`config.mk`:
```
export PLATFORM = ihp-sg13g2
export DESIGN_NAME = sn_api_arbiter
export DESIGN_NICKNAME = d
export VERILOG_FILES = /design/src/rtl/sn_api_arbiter.sv
export SDC_FILE = /design/constraint.sdc
export NUM_CORES = 1
export LEC_CHECK = 0
export BUFFER_PORTS_ARGS = -buffer_cell sg13g2_buf_4
export CAP_MARGIN = 5
export CORE_MARGIN = 20
export CORE_UTILIZATION = 54
export DETAILED_ROUTE_END_ITERATION = 8
export PLACE_DENSITY = 0.92
export SYNTH_ARGS = -nofsm -noshare
export SYNTH_HDL_FRONTEND = slang
export SYNTH_SLANG_ARGS = --single-unit
```
`constraint.sdc`:
```
create_clock -name clk -period 3.1 [get_ports clk]
set_input_delay 0.62 -clock clk [delete_from_list [all_inputs] [get_ports clk]]
set_output_delay 0.62 -clock clk [all_outputs]
set_load 0.05 [all_outputs]
```
`src/rtl/sn_api_arbiter.sv`:
```
// API bus arbiter: grants one pending source per cycle during a transmit phase.
// Define SN_API_ARB_ROUND_ROBIN_EN for round-robin selection; otherwise fixed priority (lowest index first).
module sn_api_arbiter #(
  parameter int P_NUM_NEURONS = 100,
  parameter int P_NUM_OUTPUTS = 3,
  parameter int P_NUM_SRC     = P_NUM_NEURONS - P_NUM_OUTPUTS,
  parameter int P_API_BUS_BW  = $clog2(P_NUM_SRC + 1)
) (
  input  logic                    clk,
  input  logic                    rst_n,
  input  logic                    nc_reset,
  input  logic                    nc_transmit,
  input  logic [P_NUM_SRC-1:0]    api_pending,
  output logic [P_NUM_SRC-1:0]    api_granted,
  output logic                    api_vld,
  output logic [P_API_BUS_BW-1:0] api_bus,
  output logic                    api_busy,
  output logic                    api_done,
  output logic [P_API_BUS_BW-1:0] api_tx_count
);

  typedef enum logic [1:0] {
    ST_IDLE = 2'd0,
    ST_ARB  = 2'd1,
    ST_DONE = 2'd2
  } state_t;

  // Handshake: a source holds api_pending until it sees its api_granted bit,
  // then drops it one edge later; the arbiter masks the last grant for that edge.

  state_t                  state_q, state_d;
  logic [P_NUM_SRC-1:0]    granted_q, granted_d;
  logic                    vld_q, vld_d;
  logic [P_API_BUS_BW-1:0] bus_q, bus_d;
  logic [P_API_BUS_BW-1:0] cnt_q, cnt_d;

  logic [P_NUM_SRC-1:0]    eligible;
  logic                    found;
  logic [P_API_BUS_BW-1:0] pick;
  logic [P_NUM_SRC-1:0]    pick_oh;
  logic                    found_lo;
  logic [P_API_BUS_BW-1:0] pick_lo;
  logic [P_NUM_SRC-1:0]    oh_lo;
  logic [P_API_BUS_BW-1:0] pick_inc;

`ifdef SN_API_ARB_ROUND_ROBIN_EN
  logic [P_API_BUS_BW-1:0] rr_q, rr_d;
  logic                    found_hi;
  logic [P_API_BUS_BW-1:0] pick_hi;
  logic [P_NUM_SRC-1:0]    oh_hi;
`endif

  // Round-robin: first eligible at or above rr_ptr, else wrap to the lowest eligible.
  always_comb begin
    eligible = api_pending & ~granted_q;
    found_lo = 1'b0;
    pick_lo  = '0;
    oh_lo    = '0;
`ifdef SN_API_ARB_ROUND_ROBIN_EN
    found_hi = 1'b0;
    pick_hi  = '0;
    oh_hi    = '0;
`endif
    for (int k = 0; k < P_NUM_SRC; k++) begin
      if (eligible[k] && !found_lo) begin
        found_lo = 1'b1;
        pick_lo  = P_API_BUS_BW'(k);
        oh_lo[k] = 1'b1;
      end
`ifdef SN_API_ARB_ROUND_ROBIN_EN
      if (eligible[k] && !found_hi && (P_API_BUS_BW'(k) >= rr_q)) begin
        found_hi = 1'b1;
        pick_hi  = P_API_BUS_BW'(k);
        oh_hi[k] = 1'b1;
      end
`endif
    end
    found   = found_lo;
    pick    = pick_lo;
    pick_oh = oh_lo;
`ifdef SN_API_ARB_ROUND_ROBIN_EN
    if (found_hi) begin
      pick    = pick_hi;
      pick_oh = oh_hi;
    end
`endif
    pick_inc = pick + P_API_BUS_BW'(1);
  end

  always_comb begin
    state_d   = state_q;
    granted_d = granted_q;
    vld_d     = vld_q;
    bus_d     = bus_q;
    cnt_d     = cnt_q;
`ifdef SN_API_ARB_ROUND_ROBIN_EN
    rr_d      = rr_q;
`endif
    if (nc_reset) begin
      state_d   = ST_IDLE;
      granted_d = '0;
      vld_d     = 1'b0;
      bus_d     = '0;
      cnt_d     = '0;
`ifdef SN_API_ARB_ROUND_ROBIN_EN
      rr_d      = '0;
`endif
    end else begin
      case (state_q)
        ST_IDLE: begin
          if (nc_transmit) begin
            state_d = ST_ARB;
            cnt_d   = '0;
          end
        end
        ST_ARB: begin
          if (found) begin
            granted_d = pick_oh;
            vld_d     = 1'b1;
            bus_d     = pick_inc;
            if (cnt_q != '1) cnt_d = cnt_q + P_API_BUS_BW'(1);
`ifdef SN_API_ARB_ROUND_ROBIN_EN
            rr_d = (pick_inc == P_API_BUS_BW'(P_NUM_SRC)) ? '0 : pick_inc;
`endif
          end else begin
            granted_d = '0;
            vld_d     = 1'b0;
            bus_d     = '0;
            state_d   = ST_DONE;
          end
        end
        ST_DONE: state_d = ST_IDLE;
        default: state_d = ST_IDLE;
      endcase
    end
  end

  always_ff @(posedge clk or negedge rst_n) begin
    if (!rst_n) begin
      state_q   <= ST_IDLE;
      granted_q <= '0;
      vld_q     <= 1'b0;
      bus_q     <= '0;
      cnt_q     <= '0;
`ifdef SN_API_ARB_ROUND_ROBIN_EN
      rr_q      <= '0;
`endif
    end else begin
      state_q   <= state_d;
      granted_q <= granted_d;
      vld_q     <= vld_d;
      bus_q     <= bus_d;
      cnt_q     <= cnt_d;
`ifdef SN_API_ARB_ROUND_ROBIN_EN
      rr_q      <= rr_d;
`endif
    end
  end

  assign api_granted  = granted_q;
  assign api_vld      = vld_q;
  assign api_bus      = bus_q;
  assign api_tx_count = cnt_q;
  assign api_busy     = (state_q != ST_IDLE);
  assign api_done     = (state_q == ST_DONE);

endmodule

```
==> impl_metrics.ini, run 1 <==
[run_status]
status = finished with violations
violations = max-fanout violations

[die]
placement_rows = 40
initial_core_util_pct = 55.5
fp.dieH_um = 195
coreArea_um2 = 23400
die_x_um = 195
taps = 0
io_pins = 215
die-area_um2 = 38000

[clocking]
clock_latency_ns = 0.37
postCtsSetupRepairBufs = 0
cts-htree-levels = 5
holdBufCountCts = 0
clkTransAtPathRegs_ns = 0.02
cts_resized = 0
cts_root_buf = buf_8
cts_sinks = 114
cts_tree = done
cts_max_path_buffers = 3
cts_buffers = 49

[cells_and_area]
fill_cells = 1037
final_core_util_pct = 75.4
drive_gt1_share_pct = 23.4
layoutNonFillerInstCount = 1194
diodes = 0
fin_nets = 1283
area_growth_pct = 35.9

[timing]
worst_slack_ns = 0.419
skew_ns = 0.0102
max_slew_margin_pct = 82.2
tightest_slew_ns = 0.447
post-route-min-period_ns = 2.68
finalHoldViolCount = 0
grt_setup_unrepaired = no
max_freq_ghz = 0.373
maxSlewViolCount = 0
setup_violations = 0
fin_tns_setup_ns = 0
fin_crit_sh_pct = 86.5
drv_fanout = 1

[routing]
drt_iter0_drc = 693
drc_errors = 0
ant_nets = 0
via_per_inst = 6.63
vias = 7922
routedWlPerCell_um = 29.8
dr.pass1.iters = 5
finalWirelength_um = 35600

[critical_path]
critPathRequiredTime_ns = 3.32
cp.arrival_ns = 2.90
worst-setup-path-type = input pin to register
worstPathMaxFanout = 6
cp-start-kind = input pin
end_kind = register

[synth]
synth_area_leaders = dfrbpq_1, nand2_1, o21ai_1, nand2b_1, a21o_1
yosys.area.top_type_share_pct = 43.1
ys_ff_latch = 114
avgSynthCellArea_um2 = 14.2
syn_inst = 914
synth.cell_area_um2 = 13000
synth_warnings = 1
ys_types = 31
synth.largest_area_cell = dfrbpq_1
yosysSeqAreaShare_pct = 43.1
synth_most_common_cell = nand2_1
synthTopCellsByCount = nand2_1, dfrbpq_1, o21ai_1
ys_dominant_reg_cell = dfrbpq_1
synth_fp_nets = 1015

[global_route]
grt_usage_pct = 12.1
grt_overflow_total = 0
grt_util_metal4_pct = 0.221
antenna_found_initial = 0
grt_pass1_vias = 7576
grt_use_metal2_pct = 30.4
grtUsagemetal3_pct = 19.1
grt_max_degree = 17
grt-busiest-layer = Metal2
grt_pass1_wl_um = 53700

[place]
io_buffer_count = 214
dp.cells = 1131
dpl_worst_slack_ns = 0.238
place_congestion = 0.584
place.detailed.hpwl_um = 28700

[power]
sequentialPowerShare_pct = 45.2
p_per_area_nw_per_um2 = 252
internal_power_mw = 3.66
vdd_drop_max_v = 0.00773
clkPwrFrac_pct = 48.3
leakage_nw = 510
power.share.switching_pct = 17.5
p_comb_share_pct = 6.4
p_switching_uw = 775

[flow_run]
maxCapViolCount = 0

[hold_path]
hp-class = register to register
## flip-flops by register name, summed over array words and instances (netlist names)
name          count
api_tx_count      7
state_q           2
api_vld           1
api_granted      97
api_bus           7
## layer usage
metal,wire [µm],share of wire (%)
Metal3,15800,44
Metal4,2200,6.2
Metal2,17600,49
Metal5,10,0.028
## power by group through the flow
| stage | combinational, mW | clock, mW | sequential, mW |
|---|---|---|---|
| after floorplan | 0.127 | 0 | 2.03 |
| after global placement | 0.275 | 0 | 2.02 |
| after detailed placement | 0.280 | 0 | 2.02 |
| after CTS | 0.283 | 2.15 | 2.01 |
| after global routing | 0.307 | 2.22 | 2.01 |
| final | 0.286 | 2.15 | 2.01 |
## critical path: stages
cell	delay [ns]
buf_4	0.06
nand2b_1	0.12
nand2_1	0.22
nor4_2	0.29
nand4_1	0.46
nor2_1	0.33
buf_1	0.21
nand3_1	0.12
nand3b_1	0.10
nor4_1	0.07
and2_1	0.09
o21ai_1	0.09
nand4_1	0.14
## cell type report
class / instances / area [µm²] / share of cell area, %
inverters: 23 / 125 / 0.710
clock buffers: 49 / 1500 / 8.53
flip-flops and latches: 114 / 5580 / 31.7
clock inverters: 14 / 76.2 / 0.432
repair buffers: 266 / 3490 / 19.8
multi-input cells: 728 / 6850 / 38.9
## logic make-up (layout without fill, tap and decap cells)
group	count (synthesis)	after routing	share of synthesized area [%]
AO/OA/AOI/OAI	185	185	14.3
XOR/XNOR	2	2	0.224
buffers and inverters	72	352	4.14
flip-flops	114	114	43.1
AND/OR/NAND/NOR	541	541	38.3
## path summary, 6_finish.rpt
| kind | from | endpoint | slack, ns | depth (start not counted) |
|---|---|---|---|---|
| worst min register to register | api_bus[3]$_DFFE_PN0P_ | api_bus[3]$_DFFE_PN0P_ | 0.29 | 2 |
| worst max-delay path | api_pending[26] | api_bus[4]$_DFFE_PN0P_ | 0.42 | 13 |
| worst min-delay path | api_bus[3]$_DFFE_PN0P_ | api_bus[3]$_DFFE_PN0P_ | 0.29 | 2 |
| worst max register to register | api_granted[35]$_DFFE_PN0P_ | api_bus[4]$_DFFE_PN0P_ | 0.48 | 12 |
| max in group asynchronous | rst_n | api_granted[53]$_DFFE_PN0P_ | 1.76 | 5 |
| min in group asynchronous | rst_n | api_granted[93]$_DFFE_PN0P_ | 0.60 | 2 |
## layout by cell type, fill, tap and decap left out
cell type and count:
inv_1 37, nor2b_2 1, nor4_1 22, or3_1 6, nor2b_1 46, nand4_1 33, nand3_1 45, nand2b_2 3
buf_16 16, dfrbpq_1 114, nor2_1 44, nand2b_1 95, and3_1 3, xnor2_1 2, a21o_1 38, buf_8 33
o21ai_1 105, or2_1 15, nor3_1 36, and3_2 1, a22oi_1 13, and2_1 18, buf_1 51, and4_1 6
buf_2 1, buf_4 214, a21oi_1 26, or4_1 6, nor4_2 6, nand2_1 136, nand3b_1 15, a221oi_1 3
nor3_2 4
## stage by stage
step                area (µm²)  hold WS [ns]  power, mW
floorplan                13000         0.329       2.16
global placement         16000         0.281       2.30
detailed placement       16000         0.287       2.30
CTS                      17600         0.294       4.44
global route             17600         0.312       4.54
finish                   17600         0.293       4.44
Power figures use the tool's default switching activity.
==> inputs of run 2 (changes only) <==
- CORE_ASPECT_RATIO: default -> 0.6
- CORE_MARGIN: 20 -> 17
==> run 2 against run 1 <==
  * The flow still finishes with violations (max-fanout violations)
  * Register-to-register slack improved by 0.14 ns
  * Utilization increased by 0.077 points
  * First-iteration DRC count shrank 19%
  * Sequential share of layout area is 0.072 points lower
  * Wire length up 5.7%
  * Power grew 0.37%
  * Worst hold slack got worse by 0.0063 ns
  * Global-route usage up 1.6 points
==> impl_metrics.ini, run 2 (synthesis results as in run 1) <==
[critical_path]
worstSetupStartpoint = api_pending[40]
rrSetupSlack_ns = 0.62
worst-setup-path-type = input pin to register
end_kind = register
rr_worst_depth = 12
cp.arrival_ns = 2.76
critPathRequiredTime_ns = 3.34
r2r-start = api_granted[40]$_DFFE_PN0P_
cp-start-kind = input pin
reg2reg_to = api_bus[4]$_DFFE_PN0P_
worstPathMaxFanout = 7

[clocking]
postCtsSetupRepairBufs = 0
cts_buffers = 49
clkTransAtPathRegs_ns = 0.02
cts_max_path_buffers = 3
cts_resized = 0
cts_sinks = 114
clock_latency_ns = 0.37
cts_root_buf = buf_8
holdBufCountCts = 0
cts-htree-levels = 5
cts_tree = done

[timing]
setup_violations = 0
maxSlewViolCount = 0
post-route-min-period_ns = 2.52
fin_crit_sh_pct = 81.2
max_freq_ghz = 0.398
finalHoldViolCount = 0
max_slew_margin_pct = 81.9
drv_fanout = 1
fin_tns_setup_ns = 0
tightest_slew_ns = 0.454
grt_setup_unrepaired = no
skew_ns = 0.00979

[cells_and_area]
fin_nets = 1288
layout_commonest_cell = buf_4
area_growth_pct = 36.2
largest_reg_flops = 97
final_area_um2 = 17700
drive_gt1_share_pct = 23.4
diodes = 0
final_cell_mix = buf_4, nand2_1, dfrbpq_1

[die]
io_pins = 215
coreArea_um2 = 23400
taps = 0
die_x_um = 234
die-area_um2 = 36100
placement_rows = 31
fp.dieH_um = 154
initial_core_util_pct = 55.4

[routing]
routedWlPerCell_um = 31.4
drc_errors = 0
vias = 7983
via_per_inst = 6.66
ant_nets = 0
dr.pass1.iters = 5
drt_iter0_drc = 558
finalWirelength_um = 37600

[global_route]
grt_usage_pct = 13.7
grt_pass1_vias = 8085
antenna_found_initial = 0
grt_max_degree = 17
grt_pass1_wl_um = 57100
grt_overflow_total = 0

[hold_path]
hp-class = register to register
whs_path_depth = 2
worst_hold_startpoint = api_bus[3]$_DFFE_PN0P_
min_to = api_bus[3]$_DFFE_PN0P_

[place]
io_buffer_count = 214
place_congestion = 0.567
place.detailed.hpwl_um = 30300
place_area_um2 = 16100

[power]
vdd_drop_max_v = 0.00633
p_per_area_nw_per_um2 = 252
leakage_nw = 509

[run_status]
status = finished with violations
violations = max-fanout violations

[flow_run]
maxCapViolCount = 0
==> run 2: changes by cell type in the layout (fill, tap and decap cells not counted) <==
cell	delta
buf_1	+3
buf_2	+2
==> run 2: per-layer routing <==
layer | up-vias | wire length (µm) | GRT usage [%] | share of wire (%)
Metal5 | - | 116 | 0 | 0.31
Metal4 | 21 | 1730 | 0.0122 | 4.6
Metal3 | 390 | 19200 | 25.6 | 51
Metal2 | 3741 | 16600 | 29.7 | 44
Metal1 | 3831 | - | - | -
==> run 2: metrics by stage <==
step | worst slack, ns | std cells | hold WS (ns) | total power [mW] | utilization, %
floorplan | 0.582 | 914 | 0.329 | 2.16 | -
global placement | 0.381 | 1136 | 0.280 | 2.30 | 68.7
detailed placement | 0.258 | 1136 | 0.282 | 2.31 | 68.7
CTS | 0.623 | 1199 | 0.288 | 4.45 | 75.5
global route | 0.430 | 1199 | 0.299 | 4.56 | 75.5
finish | 0.584 | 1199 | 0.286 | 4.46 | 75.5
==> run 2: worst max path at each step <==
stage / endpoint / depth (start not counted)
2_1_floorplan: api_bus[4]$_DFFE_PN0P_ / 16
3_3_place_gp: api_bus[4]$_DFFE_PN0P_ / 13
3_5_place_dp: api_bus[4]$_DFFE_PN0P_ / 13
4_1_cts: api_bus[4]$_DFFE_PN0P_ / 13
5_1_grt: api_bus[4]$_DFFE_PN0P_ / 13
6_report: api_bus[4]$_DFFE_PN0P_ / 13
==> run 2: final cells by class <==
type	instances	area (µm²)
clock buffers	49	1500
clock inverters	14	76.2
fillers	1038	5740
inverters	23	125
multi-input cells	728	6850
flip-flops and latches	114	5580
repair buffers	271	3530
==> run 2: critical path, cell delays in order <==
cell,delay [ns]
buf_4,0.06
nand2b_1,0.07
nand4_1,0.28
nor4_2,0.33
nand4_1,0.16
buf_1,0.18
or2_1,0.22
o21ai_1,0.19
or4_1,0.17
nor4_2,0.07
or2_1,0.15
or4_1,0.21
nand4_1,0.05
==> run 2: report_power, final <==
group / total (mW) / switching, mW / internal [mW]
sequential: 2.01 / 0.00646 / 2.00
clock: 2.15 / 0.609 / 1.54
combinational: 0.298 / 0.174 / 0.124
==> inputs of run 3 (changes only) <==
- clock period: 3.1 -> 2.5 ns (I/O delays scaled with it)
==> run 3 against run 2 <==
  * The flow still finishes with violations (max-fanout violations)
  * Die area stayed put
  * Clock skew is 0.0062 ns higher
  * Non-clock buffer count is 39 higher
  * Clock power is 26% higher
  * Cell count is 3.3% higher
  * Critical path depth is 2 lower
  * Critical endpoint unchanged
  * Highest routed layer unchanged
==> impl_metrics.ini, run 3 (synthesis results as in run 1) <==
[global_route]
antenna_found_initial = 0
grt_max_degree = 17
grt_pass1_vias = 8387
grt_overflow_total = 0
grt_usage_pct = 14.2
grt_pass1_wl_um = 59200

[clocking]
cts_sinks = 114
cts_root_buf = buf_8
postCtsSetupRepairBufs = 0
clock_latency_ns = 0.38
cts_resized = 0
holdBufCountCts = 0
clkTransAtPathRegs_ns = 0.02
cts-htree-levels = 5
cts_max_path_buffers = 3
cts_tree = done
cts_buffers = 49

[power]
internal_power_mw = 4.55
p_switching_mw = 1.02
clkPwrFrac_pct = 48.5
p_per_area_nw_per_um2 = 310
leakage_nw = 506
sequentialPowerShare_pct = 44.7
p_comb_share_pct = 6.8
vdd_drop_max_v = 0.00948
power.share.switching_pct = 18.3

[cells_and_area]
layoutNonFillerInstCount = 1238
final_area_um2 = 18000
largest_reg_flops = 97
final_cell_mix = buf_4, nand2_1, dfrbpq_1
area_growth_pct = 38.4
fin_nets = 1327
drive_gt1_share_pct = 22.8
final_core_util_pct = 76.7
diodes = 0
fill_cells = 967
layout_commonest_cell = buf_4

[die]
fp.dieH_um = 154
coreArea_um2 = 23400
taps = 0
placement_rows = 31
die-area_um2 = 36100
initial_core_util_pct = 55.4
die_x_um = 234
io_pins = 215

[routing]
via_per_inst = 6.68
drc_errors = 0
vias = 8264
dr.pass1.iters = 5
ant_nets = 0
finalWirelength_um = 38900
drt_iter0_drc = 720
routedWlPerCell_um = 31.4

[flow_run]
maxCapViolCount = 0

[timing]
drv_fanout = 1
max_slew_margin_pct = 83.3
grt_setup_unrepaired = no
post-route-min-period_ns = 2.33
tightest_slew_ns = 0.419
fin_crit_sh_pct = 93.1
maxSlewViolCount = 0
skew_ns = 0.0160
setup_violations = 0
finalHoldViolCount = 0
max_freq_ghz = 0.430
fin_tns_setup_ns = 0
hold_slack_ns = 0.288

[critical_path]
end_kind = register
worst-setup-path-type = register to register
cp.arrival_ns = 2.57
reg2reg_to = api_bus[4]$_DFFE_PN0P_
rrSetupSlack_ns = 0.17
worstPathMaxFanout = 4
worstSetupStartpoint = api_granted[70]$_DFFE_PN0P_
rr_worst_depth = 11
r2r-start = api_granted[70]$_DFFE_PN0P_
cp-start-kind = register
critPathRequiredTime_ns = 2.75

[hold_path]
worst_hold_startpoint = api_bus[1]$_DFFE_PN0P_
min_to = api_bus[1]$_DFFE_PN0P_
hp-class = register to register
whs_path_depth = 2

[place]
place.detailed.hpwl_um = 30900
io_buffer_count = 214
place_area_um2 = 16400
dp.cells = 1175
place_congestion = 0.572

[run_status]
violations = max-fanout violations
status = finished with violations
## run 3: cell count changes in the layout (fill, tap and decap cells not counted), sizes merged
cell / change
buf: +39
## run 3: worst max path at each step
stage          cells after the start  slack (ns)                endpoint
2_1_floorplan                     16        0.10  api_bus[4]$_DFFE_PN0P_
3_3_place_gp                      12        0.02  api_bus[4]$_DFFE_PN0P_
3_5_place_dp                      12       -0.08  api_bus[4]$_DFFE_PN0P_
4_1_cts                           11        0.26  api_bus[4]$_DFFE_PN0P_
5_1_grt                           11        0.02  api_bus[4]$_DFFE_PN0P_
6_report                          11        0.17  api_bus[4]$_DFFE_PN0P_
## run 3: power by group through the flow
| stage | Clock (mW) | Sequential (mW) | Combinational [mW] |
|---|---|---|---|
| 2_1_floorplan | 0 | 2.52 | 0.157 |
| 3_5_place_dp | 0 | 2.51 | 0.364 |
| 6_report | 2.70 | 2.49 | 0.378 |
| 4_1_cts | 2.70 | 2.49 | 0.370 |
| 3_3_place_gp | 0 | 2.51 | 0.356 |
| 5_1_grt | 2.82 | 2.49 | 0.405 |
## run 3: layout make-up
cell class | instances | area, µm² | share of cell area [%]
multi-input combinational | 728 | 6850 | 38.1
timing repair buffer | 310 | 3820 | 21.3
clock buffer | 49 | 1500 | 8.38
sequential | 114 | 5580 | 31.1
clock inverter | 14 | 76.2 | 0.424
inverter | 23 | 125 | 0.697
## run 3: metrics by stage
| step | total power, mW | setup slack, ns |
|---|---|---|
| 3_3_place_gp | 2.87 | 0.0245 |
| 2_1_floorplan | 2.68 | 0.102 |
| 3_5_place_dp | 2.87 | -0.0761 |
| 4_1_cts | 5.56 | 0.258 |
| 5_1_grt | 5.71 | 0.0233 |
| 6_report | 5.57 | 0.173 |
## run 3: layer usage
| metal | up-vias | share of wire, % | GRT usage (%) | wire (µm) |
|---|---|---|---|---|
| Metal5 | - | 0.65 | 0 | 251 |
| Metal2 | 3899 | 43 | 31.0 | 16900 |
| Metal4 | 26 | 5.4 | 0.463 | 2110 |
| Metal3 | 421 | 51 | 26.0 | 19600 |
| Metal1 | 3918 | - | - | - |
## run 3: critical path, stage by stage, from the launching register on
cell and delay, ns:
dfrbpq_1 0.22, nor2b_1 0.09, or4_1 0.30, nor4_1 0.24, nand4_1 0.36, nor3_2 0.24, nand3_1 0.18, nand2_1 0.08
nor4_2 0.06, or2_1 0.16, or4_1 0.21, nand4_1 0.05
